This design was run with modified .lib files in place of the original ASAP7 PDK's. Gate delays, capacitances and power were changed (see the excerpt below), so these are not the results of the original ASAP7. The PDK's .lef, .gds and wire RC files are unchanged.

[config.mk]
export PLATFORM = asap7
export DESIGN_NAME = load_store_unit
export DESIGN_NICKNAME = d
export VERILOG_FILES = /design/src/rtl/load_store_unit.sv
export SDC_FILE = /design/constraint.sdc
export NUM_CORES = 1
export LEC_CHECK = 0
export BUFFER_PORTS_ARGS = -buffer_cell BUFx3_ASAP7_75t_R
export CAP_MARGIN = 30
export CORE_AREA = 1 1 11.7 11.9
export CORNER = TC
export CTS_BUF_LIST = BUFx4_ASAP7_75t_R BUFx8_ASAP7_75t_R BUFx16f_ASAP7_75t_R
export DETAILED_ROUTE_END_ITERATION = 10
export DIE_AREA = 0 0 12.7 12.9
export PLACE_DENSITY = 0.82
export SETUP_SLACK_MARGIN = 30.0
export SLEW_MARGIN = 15
export SYNTH_ARGS = -nofsm -noshare
export SYNTH_HDL_FRONTEND = slang
export SYNTH_SLANG_ARGS = --single-unit
export TC_NLDM_LIB_FILES = /design/modified/asap7sc7p5t_AO_RVT_TT_nldm_211120.lib /design/modified/asap7sc7p5t_INVBUF_RVT_TT_nldm_220122.lib /design/modified/asap7sc7p5t_OA_RVT_TT_nldm_211120.lib /design/modified/asap7sc7p5t_SIMPLE_RVT_TT_nldm_211120.lib /design/modified/asap7sc7p5t_SEQ_RVT_TT_nldm_220123.lib
[constraint.sdc]
# times in ps, capacitances in fF
create_clock -name clock -period 290 [get_ports clock]
set_input_delay 58 -clock clock [delete_from_list [all_inputs] [get_ports clock]]
set_output_delay 58 -clock clock [all_outputs]
set_load 5 [all_outputs]
[src/rtl/load_store_unit.sv]
// Load/store unit bridging a CPU request/response handshake to a single-port RAM.
// Define LSU_MISALIGN_TRAP_EN to turn misaligned halfword/word accesses into errors.
module load_store_unit #(
    parameter int MEM_WORDS = 131072
) (
    input  logic        clock,
    input  logic        reset,
    input  logic        req_valid,
    output logic        req_ready,
    input  logic        req_we,
    input  logic [1:0]  req_size,
    input  logic        req_signed,
    input  logic [31:0] req_addr,
    input  logic [31:0] req_wdata,
    output logic        resp_valid,
    input  logic        resp_ready,
    output logic [31:0] resp_rdata,
    output logic        resp_err,
    output logic        ram_wren,
    output logic [29:0] ram_address,
    output logic [31:0] ram_data,
    output logic [3:0]  ram_byteena,
    input  logic [31:0] ram_q
);

    localparam logic [1:0] IDLE = 2'd0;
    localparam logic [1:0] LOAD = 2'd1;
    localparam logic [1:0] RESP = 2'd2;
    localparam logic [31:0] MEM_LIMIT = 32'(MEM_WORDS);

    logic [1:0]  state;
    logic [1:0]  lane;
    logic [1:0]  lane_q;
    logic [1:0]  size_q;
    logic        signed_q;
    logic [31:0] rdata_q;
    logic        err_q;
    logic        accept;
    logic        size_err;
    logic        range_err;
    logic        misalign;
    logic        err;
    logic [31:0] shifted;
    logic [31:0] load_val;

    assign req_ready = (state == IDLE) & ~reset;
    assign accept    = req_valid & req_ready;
    assign size_err  = (req_size == 2'b11);
    assign range_err = ({2'b00, req_addr[31:2]} >= MEM_LIMIT);

`ifdef LSU_MISALIGN_TRAP_EN
    assign misalign = ((req_size == 2'b01) & req_addr[0])
                    | ((req_size == 2'b10) & (|req_addr[1:0]));
`else
    assign misalign = 1'b0;
`endif

    assign err         = size_err | range_err | misalign;
    assign ram_wren    = accept & req_we & ~err;
    assign ram_address = req_addr[31:2];

    always_comb begin
        lane        = 2'b00;
        ram_byteena = 4'b0000;
        ram_data    = req_wdata;
        case (req_size)
            2'b00: begin
                lane        = req_addr[1:0];
                ram_byteena = 4'b0001 << lane;
                ram_data    = {4{req_wdata[7:0]}};
            end
            2'b01: begin
                lane        = {req_addr[1], 1'b0};
                ram_byteena = 4'b0011 << lane;
                ram_data    = {2{req_wdata[15:0]}};
            end
            2'b10: ram_byteena = 4'b1111;
            default: ram_byteena = 4'b0000;
        endcase
    end

    // RAM read data arrives one cycle after accept; pick the lane and extend.
    assign shifted = ram_q >> {lane_q, 3'b000};

    always_comb begin
        case (size_q)
            2'b00:   load_val = {{24{signed_q & shifted[7]}}, shifted[7:0]};
            2'b01:   load_val = {{16{signed_q & shifted[15]}}, shifted[15:0]};
            default: load_val = shifted;
        endcase
    end

    always_ff @(posedge clock) begin
        if (reset) begin
            state    <= IDLE;
            rdata_q  <= '0;
            err_q    <= 1'b0;
            lane_q   <= '0;
            size_q   <= '0;
            signed_q <= 1'b0;
        end else begin
            case (state)
                IDLE: begin
                    if (accept) begin
                        lane_q   <= lane;
                        size_q   <= req_size;
                        signed_q <= req_signed;
                        rdata_q  <= '0;
                        err_q    <= err;
                        state    <= (err | req_we) ? RESP : LOAD;
                    end
                end
                LOAD: begin
                    rdata_q <= load_val;
                    state   <= RESP;
                end
                RESP: begin
                    if (resp_ready) state <= IDLE;
                end
                default: state <= IDLE;
            endcase
        end
    end

    assign resp_valid = (state == RESP) & ~reset;
    assign resp_err   = err_q & resp_valid;
    assign resp_rdata = resp_valid ? rdata_q : 32'h0;

endmodule

[asap7_excerpts/config.mk]
# Some lines of asap7/config.mk
# A value set with ?= is a default, which the design's own settings replace.
export DONT_USE_CELLS          = *x1p*_ASAP7* *xp*_ASAP7*
export DONT_USE_CELLS          += SDF* ICG*
export MIN_ROUTING_LAYER       ?= M2
export MIN_CLK_ROUTING_LAYER   ?= M4
export MAX_ROUTING_LAYER       ?= M7
[asap7_excerpts/tech.lef]
# Some lines of asap7/lef/asap7_tech_1x_201209.lef
LAYER M2
  TYPE ROUTING ;
  DIRECTION HORIZONTAL ;
  WIDTH 0.018 ;
  PITCH 0.045 0.036 ;
END M2
LAYER M3
  TYPE ROUTING ;
  DIRECTION VERTICAL ;
  PITCH 0.036 ;
  WIDTH 0.018 ;
END M3
LAYER M4
  TYPE ROUTING ;
  DIRECTION HORIZONTAL ;
  PITCH 0.048 ;
  WIDTH 0.024 ;
END M4
LAYER M5
  TYPE ROUTING ;
  DIRECTION VERTICAL ;
  PITCH 0.048 ;
  WIDTH 0.024 ;
END M5
LAYER M6
  TYPE ROUTING ;
  DIRECTION HORIZONTAL ;
  PITCH 0.064 ;
  WIDTH 0.032 ;
END M6
LAYER M7
  TYPE ROUTING ;
  DIRECTION VERTICAL ;
  PITCH 0.064 ;
  WIDTH 0.032 ;
  TYPE ROUTING ;
  DIRECTION VERTICAL ;
END M7
# Some lines of asap7/lef/asap7sc7p5t_28_R_1x_220121a.lef
SITE asap7sc7p5t
  CLASS CORE ;
  SIZE 0.054 BY 0.270 ;
END asap7sc7p5t
[asap7_excerpts/setRC.tcl]
# Some lines of asap7/setRC.tcl
# kohm/um and fF/um, for estimates until the routed wires are extracted.
set_layer_rc -layer M2 -resistance 4.62311E-02 -capacitance 1.84542E-01
set_layer_rc -layer M3 -resistance 3.63251E-02 -capacitance 1.53955E-01
set_layer_rc -layer M4 -resistance 2.03083E-02 -capacitance 1.89434E-01
set_layer_rc -layer M5 -resistance 1.93005E-02 -capacitance 1.71593E-01
set_layer_rc -layer M6 -resistance 1.18619E-02 -capacitance 1.76146E-01
set_layer_rc -layer M7 -resistance 1.25311E-02 -capacitance 1.47030E-01
set_wire_rc -signal -resistance 3.23151E-02 -capacitance 1.73323E-01
set_wire_rc -clock -resistance 5.13971E-02 -capacitance 1.44549E-01
[asap7_excerpts/modified/cells.lib]
/* modified .lib: these are not the original PDK's values */
/* An excerpt, not the whole library; the values are the modified ones that the flow read. It holds,
   for a selection of cell families, the type with the most instances after synthesis of the first
   run. It also covers part of the worst setup path after layout of the first run. Delay tables are
   given for some arcs of that path, cut to the rows and columns near its slews and loads. Further
   tables are examples, with their first few index points only. Units and nominal conditions, the
   same in each file, are given once. Other cells, attributes and tables are omitted. */
/* /design/modified/asap7sc7p5t_AO_RVT_TT_nldm_211120.lib (modified) */
library (asap7sc7p5t_AO_RVT_TT_nldm_211120) {
  delay_model : table_lookup;
  capacitive_load_unit (1,ff);
  leakage_power_unit : "1pW";
  time_unit : "1ps";
  voltage_unit : "1V";
  input_threshold_pct_fall : 50;
  input_threshold_pct_rise : 50;
  nom_voltage : 0.7;
  output_threshold_pct_fall : 50;
  output_threshold_pct_rise : 50;
  slew_lower_threshold_pct_fall : 10;
  slew_lower_threshold_pct_rise : 10;
  slew_upper_threshold_pct_fall : 90;
  slew_upper_threshold_pct_rise : 90;
  lu_table_template (delay_template_7x7_x1) {
    variable_1 : input_net_transition;
    variable_2 : total_output_net_capacitance;
  }
  power_lut_template (power_template_7x7_x1) {
    variable_1 : input_transition_time;
    variable_2 : total_output_net_capacitance;
  }
  cell (AO21x1_ASAP7_75t_R) {
    area : 0.08748;
    leakage_power () {
      value : 71.5865;
    }
    pin (Y) {
      direction : output;
      function : "(A1 * A2) + (B)";
      timing () {
        related_pin : "A1";
        timing_sense : positive_unate;
        timing_type : combinational;
        cell_rise (delay_template_7x7_x1) {
          index_1 ("5, 10");
          index_2 ("0.72, 1.44, 2.88");
          values ( \
            "19.3528, 23.1512, 30.0534", \
            "20.6387, 24.4353, 31.3312" \
          );
        }
      }
      internal_power () {
        related_pin : "B";
        when : "(!A1 * !A2)";
        rise_power (power_template_7x7_x1) {
          index_1 ("5, 10");
          index_2 ("0.72, 1.44");
          values ( \
            "0.131394, 0.136664", \
            "0.125986, 0.130958" \
          );
        }
      }
    }
    pin (A1) {
      direction : input;
      capacitance : 0.467061;
    }
    pin (A2) {
      direction : input;
      capacitance : 0.478817;
    }
    pin (B) {
      direction : input;
      capacitance : 0.479419;
    }
  }
}
/* /design/modified/asap7sc7p5t_INVBUF_RVT_TT_nldm_220122.lib (modified) */
library (asap7sc7p5t_INVBUF_RVT_TT_nldm_211120) {
  lu_table_template (delay_template_7x7_x1) {
    variable_1 : input_net_transition;
    variable_2 : total_output_net_capacitance;
  }
  power_lut_template (power_template_7x7_x1) {
    variable_1 : input_transition_time;
    variable_2 : total_output_net_capacitance;
  }
  cell (BUFx2_ASAP7_75t_R) {
    area : 0.0729;
    leakage_power () {
      value : 73.67;
    }
    pin (Y) {
      direction : output;
      function : "A";
      internal_power () {
        related_pin : "A";
        rise_power (power_template_7x7_x1) {
          index_1 ("5, 10, 20");
          index_2 ("1.44, 2.88, 5.76");
          values ( \
            "0.213765, 0.223988, 0.233219", \
            "0.209282, 0.218656, 0.22911", \
            "0.19995, 0.205934, 0.212646" \
          );
        }
      }
    }
    pin (A) {
      direction : input;
      capacitance : 0.438109;
    }
  }
  cell (BUFx6f_ASAP7_75t_R) {
    area : 0.1458;
    pin (Y) {
      direction : output;
      function : "A";
      timing () {
        related_pin : "A";
        timing_sense : positive_unate;
        timing_type : combinational;
        cell_fall (delay_template_7x7_x1) {
          index_1 ("40, 80");
          index_2 ("11.52, 23.04");
          values ( \
            "34.841, 41.872", \
            "43.8617, 51.0747" \
          );
        }
      }
    }
    pin (A) {
      direction : input;
      capacitance : 0.986353;
    }
  }
  cell (INVx1_ASAP7_75t_R) {
    area : 0.04374;
    leakage_power () {
      value : 27.1142;
    }
    pin (Y) {
      direction : output;
      function : "!A";
    }
    pin (A) {
      direction : input;
      capacitance : 0.613729;
    }
  }
  cell (INVx2_ASAP7_75t_R) {
    area : 0.05832;
    pin (Y) {
      direction : output;
      function : "!A";
      timing () {
        related_pin : "A";
        timing_sense : negative_unate;
        timing_type : combinational;
        cell_fall (delay_template_7x7_x1) {
          index_1 ("20, 40, 80");
          index_2 ("1.44, 2.88, 5.76");
          values ( \
            "9.11534, 12.3285, 17.2014", \
            "11.9698, 16.411, 23.0199", \
            "15.6174, 21.7608, 31.0085" \
          );
        }
      }
    }
    pin (A) {
      direction : input;
      capacitance : 1.18088;
    }
  }
}
/* /design/modified/asap7sc7p5t_OA_RVT_TT_nldm_211120.lib (modified) */
library (asap7sc7p5t_OA_RVT_TT_nldm_211120) {
  lu_table_template (delay_template_7x7_x1) {
    variable_1 : input_net_transition;
    variable_2 : total_output_net_capacitance;
  }
  cell (OA21x2_ASAP7_75t_R) {
    area : 0.10206;
    leakage_power () {
      value : 78.2417;
    }
    pin (Y) {
      direction : output;
      function : "(A1 * B) + (A2 * B)";
      timing () {
        related_pin : "A1";
        timing_sense : positive_unate;
        timing_type : combinational;
        cell_rise (delay_template_7x7_x1) {
          index_1 ("5, 10");
          index_2 ("1.44, 2.88, 5.76");
          values ( \
            "27.9764, 32.8679, 41.3578", \
            "29.9936, 34.8818, 43.3612" \
          );
        }
      }
    }
    pin (A1) {
      direction : input;
      capacitance : 0.471481;
    }
    pin (A2) {
      direction : input;
      capacitance : 0.497157;
    }
    pin (B) {
      direction : input;
      capacitance : 0.486756;
    }
  }
}
/* /design/modified/asap7sc7p5t_SIMPLE_RVT_TT_nldm_211120.lib (modified) */
library (asap7sc7p5t_SIMPLE_RVT_TT_nldm_211120) {
  lu_table_template (delay_template_7x7_x1) {
    variable_1 : input_net_transition;
    variable_2 : total_output_net_capacitance;
  }
  cell (AND2x2_ASAP7_75t_R) {
    area : 0.08748;
    leakage_power () {
      value : 97.3609;
    }
    pin (Y) {
      direction : output;
      function : "(A * B)";
      timing () {
        related_pin : "A";
        timing_sense : positive_unate;
        timing_type : combinational;
        cell_rise (delay_template_7x7_x1) {
          index_1 ("5, 10");
          index_2 ("1.44, 2.88");
          values ( \
            "23.9384, 28.3526", \
            "25.4305, 29.8314" \
          );
        }
      }
    }
    pin (A) {
      direction : input;
      capacitance : 0.507492;
    }
    pin (B) {
      direction : input;
      capacitance : 0.552638;
    }
  }
  cell (NAND2x1_ASAP7_75t_R) {
    area : 0.08748;
    leakage_power () {
      value : 54.7413;
    }
    pin (Y) {
      direction : output;
      function : "(!A) + (!B)";
      timing () {
        related_pin : "A";
        timing_sense : negative_unate;
        timing_type : combinational;
        cell_rise (delay_template_7x7_x1) {
          index_1 ("5, 10, 20");
          index_2 ("0.72, 1.44, 2.88");
          values ( \
            "9.54693, 12.274, 17.593", \
            "11.1251, 13.9417, 19.2429", \
            "14.4906, 17.2541, 22.6211" \
          );
        }
      }
    }
    pin (A) {
      direction : input;
      capacitance : 0.92087;
    }
    pin (B) {
      direction : input;
      capacitance : 0.921008;
    }
  }
  cell (NOR2x1_ASAP7_75t_R) {
    area : 0.08748;
    leakage_power () {
      value : 57.444;
    }
    pin (Y) {
      direction : output;
      function : "(!A * !B)";
    }
    pin (A) {
      direction : input;
      capacitance : 0.881197;
    }
    pin (B) {
      direction : input;
      capacitance : 0.895118;
    }
  }
  cell (NOR2x2_ASAP7_75t_R) {
    area : 0.1458;
    pin (Y) {
      direction : output;
      function : "(!A * !B)";
      timing () {
        related_pin : "B";
        timing_sense : negative_unate;
        timing_type : combinational;
        cell_rise (delay_template_7x7_x1) {
          index_1 ("20, 40");
          index_2 ("1.44, 2.88, 5.76");
          values ( \
            "14.9138, 19.212, 26.1452", \
            "18.9872, 24.5948, 33.5388" \
          );
        }
      }
    }
    pin (A) {
      direction : input;
      capacitance : 1.6991;
    }
    pin (B) {
      direction : input;
      capacitance : 1.80473;
    }
  }
  cell (OR2x2_ASAP7_75t_R) {
    area : 0.08748;
    leakage_power () {
      value : 111.138;
    }
    pin (Y) {
      direction : output;
      function : "(A) + (B)";
    }
    pin (A) {
      direction : input;
      capacitance : 0.380038;
    }
    pin (B) {
      direction : input;
      capacitance : 0.390573;
    }
  }
  cell (OR3x2_ASAP7_75t_R) {
    area : 0.10206;
    pin (Y) {
      direction : output;
      function : "(A) + (B) + (C)";
      timing () {
        related_pin : "B";
        timing_sense : positive_unate;
        timing_type : combinational;
        cell_fall (delay_template_7x7_x1) {
          index_1 ("5, 10, 20, 40");
          index_2 ("2.88, 5.76, 11.52");
          values ( \
            "36.4779, 42.7719, 53.2295", \
            "37.5922, 43.8786, 54.3719", \
            "39.8479, 46.1475, 56.6549", \
            "44.4538, 50.7442, 61.1997" \
          );
        }
      }
    }
    pin (A) {
      direction : input;
      capacitance : 0.443595;
    }
    pin (B) {
      direction : input;
      capacitance : 0.413334;
    }
    pin (C) {
      direction : input;
      capacitance : 0.435353;
    }
  }
}
/* /design/modified/asap7sc7p5t_SEQ_RVT_TT_nldm_220123.lib (modified) */
library (asap7sc7p5t_SEQ_RVT_TT_nldm_220123) {
  lu_table_template (delay_template_7x7) {
    variable_1 : input_net_transition;
    variable_2 : total_output_net_capacitance;
  }
  power_lut_template (passive_power_template_7x1) {
    variable_1 : input_transition_time;
  }
  cell (DFFHQNx1_ASAP7_75t_R) {
    area : 0.2916;
    leakage_power () {
      value : 188.384;
    }
    pin (QN) {
      direction : output;
      function : "IQN";
      timing () {
        related_pin : "CLK";
        timing_sense : non_unate;
        timing_type : rising_edge;
        cell_rise (delay_template_7x7) {
          index_1 ("10, 20, 40");
          index_2 ("1.44, 2.88");
          values ( \
            "72.2111, 82.9275", \
            "76.6117, 87.3269", \
            "83.9057, 94.6287" \
          );
        }
      }
    }
    pin (CLK) {
      direction : input;
      capacitance : 0.375041;
      internal_power () {
        when : "(!D * !QN)";
        fall_power (passive_power_template_7x1) {
          index_1 ("5, 10, 20");
          values ( \
            "0.751726, 0.747231, 0.739503" \
          );
        }
      }
    }
    pin (D) {
      direction : input;
      capacitance : 0.441469;
    }
    ff (IQN,IQNN) {
      clocked_on : "CLK";
      next_state : "!D";
    }
  }
}
Results with the modified .lib:
Yosys cells after proc, flatten, opt, wreduce, memory -nomap -nowiden
Index checks and enable logic that the tools add are counted.

Word-level logic and storage cells: 48. Output and inout port bits: 102. Bits in registers: 40. Input port bits: 104.

$lt $le $gt $ge: 1. Muxes and demuxes: 11. Bitwise logic cells: 12. Equal/unequal tests: 8. Reductions and logical operators: 7. Shift operators: 3.

Operators by type and width (count): $pmux W32 S2 (3); $mux W32 (2); $shr A32 B5 Y32 (1); $ge A30 B18 Y1 const B (1); $pmux W4 S3 (1); $and A1 B1 Y1 (8); $eq A2 B1 Y1 const B (3); $eq A2 B2 Y1 const B (3); $logic_not A2 Y1 (3); $mux W2 (3); $pmux W2 S3 (1); $reduce_and A2 Y1 (3); $ne A2 B2 Y1 const B (2); $pmux W2 S2 (1); $shl A1 B2 Y4 const A (1); $shl A2 B2 Y4 const A (1); $not A1 Y1 (2); $or A1 B1 Y1 (2); $reduce_bool A2 Y1 (1).

Longest topological paths before layout
Gate-level depths: netlist of the first run.

Word-level depth: 6. Mapped depth: 8. Gate-level depth less buffers: 5.

Worst setup path before layout of the first run
No wires, ideal clock.

Path type: register to register. Start point: reg lane_q[1]. End point: reg rdata_q[22]. Period minus slack after synthesis: 317.9 ps. Data arrival time: 299.5 ps. Required time: 271.5 ps. Setup time: 18.5 ps. Cell stages (with the launch flop): 8. Path slack: -27.9 ps. Buffers on the path: 2. Cells stage by stage: DFFHQNx1 > INVx2 > AND2x2 > AO221x1 > AND5x2 > BUFx6f > AO221x1 > BUFx3.

Word-level cells in the longest chain between the ends: 4. Elaborated cells between the ends (all ways): 5. Those cells by class: shift (1); mux (2); bitwise (2).

Ends and longest elaborated chain: start: declaration (RTL line 33) `logic [1:0] lane_q;`; start signal: assignment (RTL line 105) `lane_q <= lane;`; $shr A32 B5 Y32 (*) (RTL line 83) `assign shifted = ram_q >> {lane_q, 3'b000};`; $and A1 B1 Y1 (on tied branches) (RTL line 88, 87); $pmux W32 S2 (*) (RTL line 86) `case (size_q)`; $pmux W32 S2 (*) (RTL line 102) `case (state)`; end signal: assignment (RTL line 114) `rdata_q <= load_val;`; end: declaration (RTL line 36) `logic [31:0] rdata_q;`.

Every way passes the cells marked *; elsewhere a longest branch is shown, timed or not. A chain may end at the register's enable or synchronous reset.

Final worst setup path of the first run
Start point: reg state[0]. End point: out resp_rdata[1].

Word-level cells in the longest chain between the ends: 3.

Ends and longest elaborated chain: start: declaration (RTL line 31) `logic [1:0] state;`; start signal: assignment (RTL line 110) `state <= (err | req_we) ? RESP : LOAD;`; $eq A2 B2 Y1 (RTL line 125) `assign resp_valid = (state == RESP) & ~reset;`; $and A1 B1 Y1 (RTL line 125); $mux W32 (RTL line 127) `assign resp_rdata = resp_valid ? rdata_q : 32'h0;`; end: declaration (RTL line 17) `output logic [31:0] resp_rdata,`.

Every way passes these cells.

The excerpt's cells in the synthesized netlist of the first run
Cells by type: BUFx2 (count 69, total area 5.030 um2); AO21x1 (count 62, total area 5.424 um2); AND2x2 (count 54, total area 4.724 um2); NOR2x1 (count 46, total area 4.024 um2); DFFHQNx1 (count 40, total area 11.664 um2); INVx1 (count 39, total area 1.706 um2); OA21x2 (count 24, total area 2.449 um2); OR2x2 (count 8, total area 0.700 um2); NAND2x1 (count 4, total area 0.350 um2); BUFx6f (count 2, total area 0.292 um2); INVx2 (count 2, total area 0.117 um2); types not in the excerpt (17) (count 80, total area 9.842 um2); total (count 430, total area 46.321 um2).

Cell delays on the worst setup path of the routed design of the first run
Extracted parasitics: loads include the wires, and delays are computed at the effective capacitance, not at the whole load.

Path type: register to output. Launch clock arrival: 56.9 ps.

Arcs: DFFHQNx1 (pins CLK->QN, transitions rise->rise, wire delay to the input 0.0 ps, input transition 23.4 ps, load capacitance 1.79 fF, arc delay 80.4 ps); INVx2 (pins A->Y, transitions rise->fall, wire delay to the input 0.1 ps, input transition 37.7 ps, load capacitance 1.20 fF, arc delay 10.9 ps); OR3x2 (pins B->Y, transitions fall->fall, wire delay to the input 0.1 ps, input transition 11.6 ps, load capacitance 10.51 fF, arc delay 52.1 ps); BUFx6f (pins A->Y, transitions fall->fall, wire delay to the input 1.2 ps, input transition 46.2 ps, load capacitance 12.39 fF, arc delay 34.9 ps); NOR2x2 (pins B->Y, transitions fall->rise, wire delay to the input 4.0 ps, input transition 25.6 ps, load capacitance 1.15 fF, arc delay 15.1 ps); BUFx6f (pins A->Y, transitions rise->rise, wire delay to the input 0.1 ps, input transition 18.4 ps, load capacitance 5.32 fF, arc delay 21.8 ps).

Data arrival time: 278.2 ps. Required time: 232.0 ps. Path slack: -46.2 ps.

Results with the modified .lib:
==> impl_metrics.toml, run 1 <==
[setup_path]
cp-end-kind = "output pin"
r2r-start = "state[0]"
cp-startpoint = "state[0]"
required_ps = 232
worstPathMaxFanout = 6
worst-setup-path-type = "reg -> out"
ff2ff_path_depth = 9
r2r_slack_ps = -8
critPathLaunchType = "flop"
arrival_ps = 278
critPathCapture = "resp_rdata[1]"
r2r_end = "rdata_q[8]"

[timing]
finalHoldViolCount = 0
finalCritPeriodShare = 1.159
fin_ws_ps = -46.24
max_slew_margin = 0.7337
fin_hold_ws_ps = 15.22
fmax_mhz = 2974
period_needed_ps = 336.2
drv_slew = 0
final-setup-viol-count = 64
worst_pin_slew_ps = 85.21
grt_setup_unrepaired = "true"
clock_skew_ps = 3.069
tns_ps = -1513

[clock_tree]
cts_tree = "built"
numCtsBuffers = 5
clock_path_buffers = 2
postCtsHoldBufs = 0
ctsHtreeMaxLevel = 2
ctsRootBufferMaster = "BUFx4"
clock_latency_ps = 57
clkTransAtPathRegs_ps = 23
cts_num_sinks = 40

[yosys]
synthesis.nets = 534
netlist_area_sq_um = 46.32
syn-mean-instance-area_sq_um = 0.1077
synthDominantCellAreaShare = 0.2518
ys_warn_count = 1
yosysTopAreaCell = "DFFHQNx1"
yosysUniqueCellTypes = 28
synth_cells = 430
ys_ff_latch = 40
synth_area_leaders = "DFFHQNx1 25%, AO21x1 12%, BUFx2 11%"
seq_area_frac_synth = 0.2518

[pwr]
p_seq_frac = 0.427
netSwitchingFraction = 0.2648
finalPower_mw = 0.5097
pwr-share-clk = 0.181
p_comb_frac = 0.392
ir_drop_uv = 3370
p_int_mw = 0.3747
power.density_nw_per_um2 = 7161
switchingPower_mw = 0.1350
power.leakage_nw = 47.46

[run_status]
violations = "setup timing"
status = "finished with violations"

[final_layout]
antenna_cells = 0
nNetsFinal = 698
area_growth_pct = 53.67
fin_area_sq_um = 71.18
drive_above_1_share = 0.6487

[global_route]
gr-total-overflow = 0
grt_pass1_vias = 4408
grt_usage = 0.09858
grt_pass1_wl_um = 2110
grt_max_degree = 33

[floorplan]
die_y_um = 12.90
rows = 40
io_pins = 206
initial_core_util = 0.4032
die_area_sq_um = 163.8
die_x_um = 12.70
fp.coreArea_sq_um = 114.9

[place]
hpwl_um = 1067
placed_area_sq_um = 62.68
portBuffers = 171
globalplace.congestion = 0.6048

[routing]
wl_per_cell_um = 2.053
via_per_inst = 6.498
ant_nets = 0
drt_iter0_drc = 99
vias = 4386
drc_errors = 0
first_pass_iters = 4
drt-total-wl_um = 1386

[flow_run]
cap_violations = 0

[min_path]
hold_path.class = "in -> reg"
-- Yosys cell counts (all sizes together) --
cell type and n:
AND2 55, AND3 8, AND4 2, AND5 1, AO21 62, AO211 1
AO22 2, AO221 24, AO32 3, AOI21 2, BUF 81, DFFHQN 40
INV 41, NAND2 4, NOR2 46, OA21 24, OA211 7, OA22 1
OAI21 1, OAI22 7, OR2 8, OR3 6, OR4 3, OR5 1
-- power groups by stage --
stage	clock, mW	combinational, mW	sequential (mW)
finish	0.0921	0.200	0.218
global route	0.0968	0.205	0.218
CTS	0.0928	0.190	0.218
detailed placement	0	0.177	0.227
global placement	0	0.176	0.227
floorplan	0	0.121	0.226
-- cell families after synthesis --
group                  count (synthesis)  synth area share
AO/OA/AOI/OAI                        134            0.3141
buffers and inverters                122            0.1731
flip-flops                            40            0.2518
AND/OR/NAND/NOR                      134            0.2609
-- through the flow --
stage,setup slack (ps),std cells,util
2_1_floorplan,-16.32,430,-
3_3_place_gp,-19.28,636,0.5456
3_5_place_dp,-19.62,636,0.5456
4_1_cts,-44.31,659,0.5943
5_1_grt,-52.65,675,0.6195
6_report,-46.24,675,0.6195
-- worst min path at each step --
stage	slack (ps)	end	cells after the start	startpoint
after detailed placement	75	rdata_q[11]	1	rdata_q[11]
after CTS	15	signed_q	2	req_signed
after floorplan	63	state[0]	2	req_we
final	15	signed_q	2	req_signed
after global routing	13	signed_q	2	req_signed
after global placement	73	rdata_q[11]	1	rdata_q[11]
-- critical path: stages, from the launching register on --
cell,delay (ps)
DFFHQNx1,80
INVx2,11
OR3x2,52
BUFx6f,35
NOR2x2,15
BUFx6f,22
-- cell type report --
cell class	count	area [sq um]
flip-flops and latches	40	11.66
fillers	545	43.71
repair buffers	235	24.63
inverters	41	1.910
clock inverters	3	0.2041
clock buffers	5	0.5103
well taps	80	2.333
multi-input cells	271	29.93
-- what timing repair did --
| action | CTS | global route |
|---|---|---|
| gates resized for setup | 92 | 38 |
| pin swaps | 13 | 24 |
| endpoints found under the setup margin | 97 | 74 |
| cloned | 7 | 3 |
| setup buffers | 8 | 13 |
-- flip-flops by register name (all words and copies together) (netlist names) --
name	cells
rdata_q	32
state	2
signed_q	1
err_q	1
lane_q	2
size_q	2
-- per-layer routing --
layer  vias to the layer above  wire length (um)  global-route usage
M4                          84               261             0.07215
M3                         402               636              0.1958
M6                           0                 2            0.002643
M7                           -                 0                   0
M1                        1737                 -                   -
M2                        2153               423              0.1844
M5                          10                62             0.03029
-- placed cells by master, fill, tap and decap left out, types with 8 or more instances in the layout --
cell type  netlist  layout
INVx1           39      36
BUFx3           10     173
OR2x2            8       8
AND2x2          54      46
BUFx6f           2      51
AO21x1          62      62
NOR2x1          46      12
AND2x4           1       9
AO221x1         24      24
OA21x2          24      24
DFFHQNx1        40      40
NOR2x2           0      36
No activity file was read; power rests on OpenSTA's default activity.
==> run 2: changes to the inputs <==
Settings changed: CORE_AREA 1 1 11.7 11.9 to 1 1 12.7 12.9, DIE_AREA 0 0 12.7 12.9 to 0 0 13.7 13.9, MAX_ROUTING_LAYER set to M5, PLACE_DENSITY 0.82 to 0.72.
Results with the modified .lib:
==> run 2 against run 1 <==
  * The run still ends with setup timing unresolved
  * Non-clock buffer count down 2
  * Sequential share of layout area grew 0.19 points
  * Clock power shrank 2%
  * Count of clock-buffer cells in the layout did not move
  * Flip-flop and latch count stayed put
  * Via count barely moved
  * Hold slack gained 0.26 ps
  * Largest power group unchanged
==> impl_metrics.toml, run 2 (synthesis gave the netlist of run 1 again) <==
[run_status]
status = "finished with violations"
violations = "setup timing"

[timing]
finalCritPeriodShare = 1.143
worst_pin_slew_ps = 86.28
fin_hold_ws_ps = 15.48
max_slew_margin = 0.7304
grt_setup_unrepaired = "true"
drv_slew = 0
fin_ws_ps = -41.34
final-setup-viol-count = 58
tns_ps = -1575
period_needed_ps = 331.3
fmax_mhz = 3018
clock_skew_ps = 3.558
finalHoldViolCount = 0

[clock_tree]
clock_path_buffers = 2
numCtsBuffers = 5
cts_tree = "built"
cts_num_sinks = 40
ctsHtreeMaxLevel = 2
clkTransAtPathRegs_ps = 24
ctsRootBufferMaster = "BUFx4"
clock_latency_ps = 57
postCtsHoldBufs = 0

[place]
hpwl_um = 1126
portBuffers = 171
globalplace.congestion = 0.6490
placed_area_sq_um = 63.20
pre_cts_ws_ps = -21.87

[setup_path]
required_ps = 232
arrival_ps = 273
r2r-start = "lane_q[0]"
worst-setup-path-type = "reg -> out"
critPathLaunchType = "flop"
cp-startpoint = "state[1]"
worstPathMaxFanout = 4
cp-end-kind = "output pin"
r2r_slack_ps = -14

[routing]
drt-total-wl_um = 1410
wl_per_cell_um = 2.080
ant_nets = 0
vias = 4387
first_pass_iters = 4
via_per_inst = 6.471
drt_iter0_drc = 109
drc_errors = 0

[pwr]
power.density_nw_per_um2 = 7180
switchingPower_mw = 0.1328
p_comb_frac = 0.389
power.leakage_nw = 46.45
pwr-share-clk = 0.180
p_seq_frac = 0.432
p_int_mw = 0.3722
ir_drop_uv = 2179
netSwitchingFraction = 0.2630

[final_layout]
top_register = "rdata_q"
nNetsFinal = 695
ff_latch_area_sq_um = 11.66
final_common_cell = "BUFx3"
area_growth_pct = 51.87
multi_input_area_sq_um = 29.48
largest_reg_flops = 32
final_cell_mix = "180 x BUFx3, 62 x AO21x1, 48 x AND2x2, 44 x BUFx6f, 40 x DFFHQNx1"
antenna_cells = 0
drive_above_1_share = 0.6419
fill_cells = 671
fin_area_sq_um = 70.35

[floorplan]
die_x_um = 13.70
die_y_um = 13.90
io_pins = 206
die_area_sq_um = 190.4
initial_core_util = 0.3421
rows = 43
fp.coreArea_sq_um = 135.4

[min_path]
min-delay-start = "req_signed"
hold_path.class = "in -> reg"

[flow_run]
cap_violations = 0

[global_route]
gr-total-overflow = 0
grt_max_degree = 33
grt_usage = 0.1139
grt_pass1_vias = 4391
grt_pass1_wl_um = 2142
-- run 2: final timing paths --
check,end,cells after the start
max,ram_wren,4
min,signed_q,2
max reg2reg,rdata_q[0],8
min reg2reg,rdata_q[11],1
-- run 2: routing by layer --
metal	track usage	up-vias	wire, um
M7	-	-	0
M6	-	0	0
M5	0.02585	0	60
M4	0.05314	79	207
M3	0.1676	350	625
M2	0.1821	2228	516
M1	-	1730	-
-- run 2: critical path, stage by stage, from the launching register on --
cell      delay [ps]
DFFHQNx1          84
BUFx3             28
AND4x1            45
AND3x4            38
BUFx6f            20
-- run 2: per-stage QoR --
| step | total power [mW] | instances | util |
|---|---|---|---|
| 3_5_place_dp | 0.4045 | 644 | 0.4667 |
| 6_report | 0.5051 | 678 | 0.5195 |
| 4_1_cts | 0.4988 | 669 | 0.5085 |
| 2_1_floorplan | 0.3475 | 430 | - |
| 3_3_place_gp | 0.4033 | 644 | 0.4667 |
| 5_1_grt | 0.5165 | 678 | 0.5195 |
-- run 2: final cells by class --
| cell class | instances | area share |
|---|---|---|
| clock buffers | 5 | 0.007254 |
| clock inverters | 3 | 0.002902 |
| inverters | 41 | 0.02694 |
| multi-input cells | 270 | 0.4191 |
| flip-flops and latches | 40 | 0.1658 |
| well taps | 86 | 0.03565 |
| repair buffers | 233 | 0.3424 |
-- run 2: power by group through the flow --
stage | clock (mW) | combinational [mW] | sequential [mW]
2_1_floorplan | 0 | 0.121 | 0.226
3_3_place_gp | 0 | 0.176 | 0.227
3_5_place_dp | 0 | 0.178 | 0.227
4_1_cts | 0.0916 | 0.189 | 0.218
5_1_grt | 0.0962 | 0.202 | 0.218
6_report | 0.0907 | 0.196 | 0.218
-- run 2: what timing repair did --
item	in CTS	in global routing
cloned	7	1
gates resized for setup	94	16
endpoints found under the setup margin	98	86
setup buffers	10	8
pin swaps	14	9
==> run 3: changes to the inputs <==
Settings changed: CORE_AREA 1 1 12.7 12.9 to 1 1 13.3 12.3, DIE_AREA 0 0 13.7 13.9 to 0 0 14.3 13.3, PLACE_DENSITY 0.72 to 0.69.
Clock period 290 ps to 380 ps, I/O delays scaled along.
Results with the modified .lib:
==> run 3 against run 2 <==
  * The flow now finishes without violations
  * Routed wire length is 7.1% lower
  * Sequential share of layout area is 2.4 points higher
  * Count of clock-buffer cells in the layout grew 1
  * Global-route usage decreased by 0.81 points
  * Cell count decreased by 8.0%
  * Hold slack improved by 20 ps
  * Combinational power is 33% lower
  * First-iteration DRC count down 0.92%
  * Design area shrank 13%
  * Die area shrank 0.13%
  * Utilization is 6.7 points lower
  * Clock power decreased by 20%
  * Highest routed layer unchanged
==> impl_metrics.toml, run 3 (synthesis gave the netlist of run 1 again) <==
[final_layout]
final_common_cell = "BUFx3"
area_growth_pct = 32.51
fill_cells = 706
utilization = 0.4523
ff_latch_area_sq_um = 11.66
final_cell_mix = "174 x BUFx3, 62 x AO21x1, 54 x AND2x2, 40 x DFFHQNx1, 37 x INVx1"
antenna_cells = 0
multi_input_area_sq_um = 27.64
nNetsFinal = 645
drive_above_1_share = 0.5756
largest_reg_flops = 32
top_register = "rdata_q"

[run_status]
status = "finished, final reports clean"

[timing]
period_needed_ps = 346.0
final-setup-viol-count = 0
tns_ps = 0
worst_pin_slew_ps = 108.5
grt_setup_unrepaired = "true"
max_slew_margin = 0.6610
fmax_mhz = 2890
finalCritPeriodShare = 0.9106
drv_slew = 0
finalHoldViolCount = 0
clock_skew_ps = 3.399
fin_ws_ps = 33.98

[floorplan]
fp.coreArea_sq_um = 135.7
die_x_um = 14.30
die_area_sq_um = 190.2
die_y_um = 13.30
initial_core_util = 0.3414
io_pins = 206
rows = 41

[clock_tree]
ctsRootBufferMaster = "BUFx4"
cts_tree = "built"
clkTransAtPathRegs_ps = 21
ctsHtreeMaxLevel = 2
numCtsBuffers = 5
clock_latency_ps = 56
clock_path_buffers = 2
cts_num_sinks = 40

[place]
hpwl_um = 1057
portBuffers = 171
globalplace.congestion = 0.6303
pre_cts_ws_ps = 19.23

[setup_path]
worst-setup-path-type = "reg -> out"
slowest_stage = "DFFHQNx1"
required_ps = 304
path_cells = "INVx2, OR3x2, BUFx16f, NOR2x1, BUFx3"
crit_path_max_incr_delay_ps = 80
worstPathMaxFanout = 14
arrival_ps = 270
critPathLaunchType = "flop"
cp-end-kind = "output pin"

[routing]
drt-total-wl_um = 1310
via_per_inst = 6.737
vias = 4204
first_pass_iters = 4
drt_iter0_drc = 108
ant_nets = 0
wl_per_cell_um = 2.099
drc_errors = 0

[global_route]
grt_usage = 0.1058
gr-total-overflow = 0
grt_pass1_vias = 4140
grt_pass1_wl_um = 2006
grt_max_degree = 32

[pwr]
ir_drop_uv = 1613
power.leakage_nw = 36.64
power.density_nw_per_um2 = 6027

[flow_run]
cap_violations = 0

[min_path]
hold_path.class = "in -> reg"
-- run 3: where the power goes --
| group | internal (mW) | switching [mW] | leakage [nW] |
|---|---|---|---|
| logic | 0.0737 | 0.0572 | 29.0 |
| clock network | 0.0368 | 0.0358 | 0.455 |
| registers | 0.165 | 0.00158 | 7.20 |
| total | 0.275 | 0.0946 | 36.6 |
-- run 3: final timing paths --
check,cells past startpoint,slack (ps),endpoint,start
worst max-delay path,5,34,resp_rdata[21],state[0]
worst min-delay path,2,36,signed_q,req_signed
worst max register to register,6,46,rdata_q[4],lane_q[0]
worst min register to register,1,79,rdata_q[13],rdata_q[13]
-- run 3: worst max-delay path: cells and delay by family, from the launching register on --
kind | cells | cell delay (ps)
buffers and inverters | 3 | 67
flip-flops | 1 | 80
AND/OR/NAND/NOR | 2 | 59
-- run 3: repair_timing --
action,CTS,global route
setup buffers,4,0
setup endpoints to repair,31,39
pin swaps,1,6
hold buffers,0,0
gates resized for setup,6,38
gates cloned,0,1
-- run 3: layout make-up --
class | count | area share
multi-input combinational | 268 | 0.4504
timing repair buffer | 185 | 0.2784
sequential | 40 | 0.1900
tap | 82 | 0.03895
inverter | 41 | 0.03017
clock buffer | 6 | 0.009976
clock inverter | 2 | 0.002138
-- run 3: per-layer routing --
layer  up-vias  GRT usage  routed length [um]  share of wire
M1        1625          -                   -              -
M2        2116     0.1752                 499           0.38
M3         378     0.1490                 553           0.42
M4          85    0.05269                 206           0.16
M5           0    0.02282                  51          0.039
M6           0          -                   0              0
M7           -          -                   0              0
-- run 3: per-stage QoR --
| stage | hold slack (ps) | instance area (sq um) | instances | power, mW |
|---|---|---|---|---|
| floorplan | 70.33 | 46.32 | 430 | 0.2604 |
| global placement | 72.78 | 58.26 | 611 | 0.2991 |
| detailed placement | 73.34 | 58.26 | 611 | 0.2997 |
| CTS | 35.80 | 59.49 | 623 | 0.3674 |
| global route | 35.02 | 61.38 | 624 | 0.3787 |
| finish | 35.84 | 61.38 | 624 | 0.3699 |
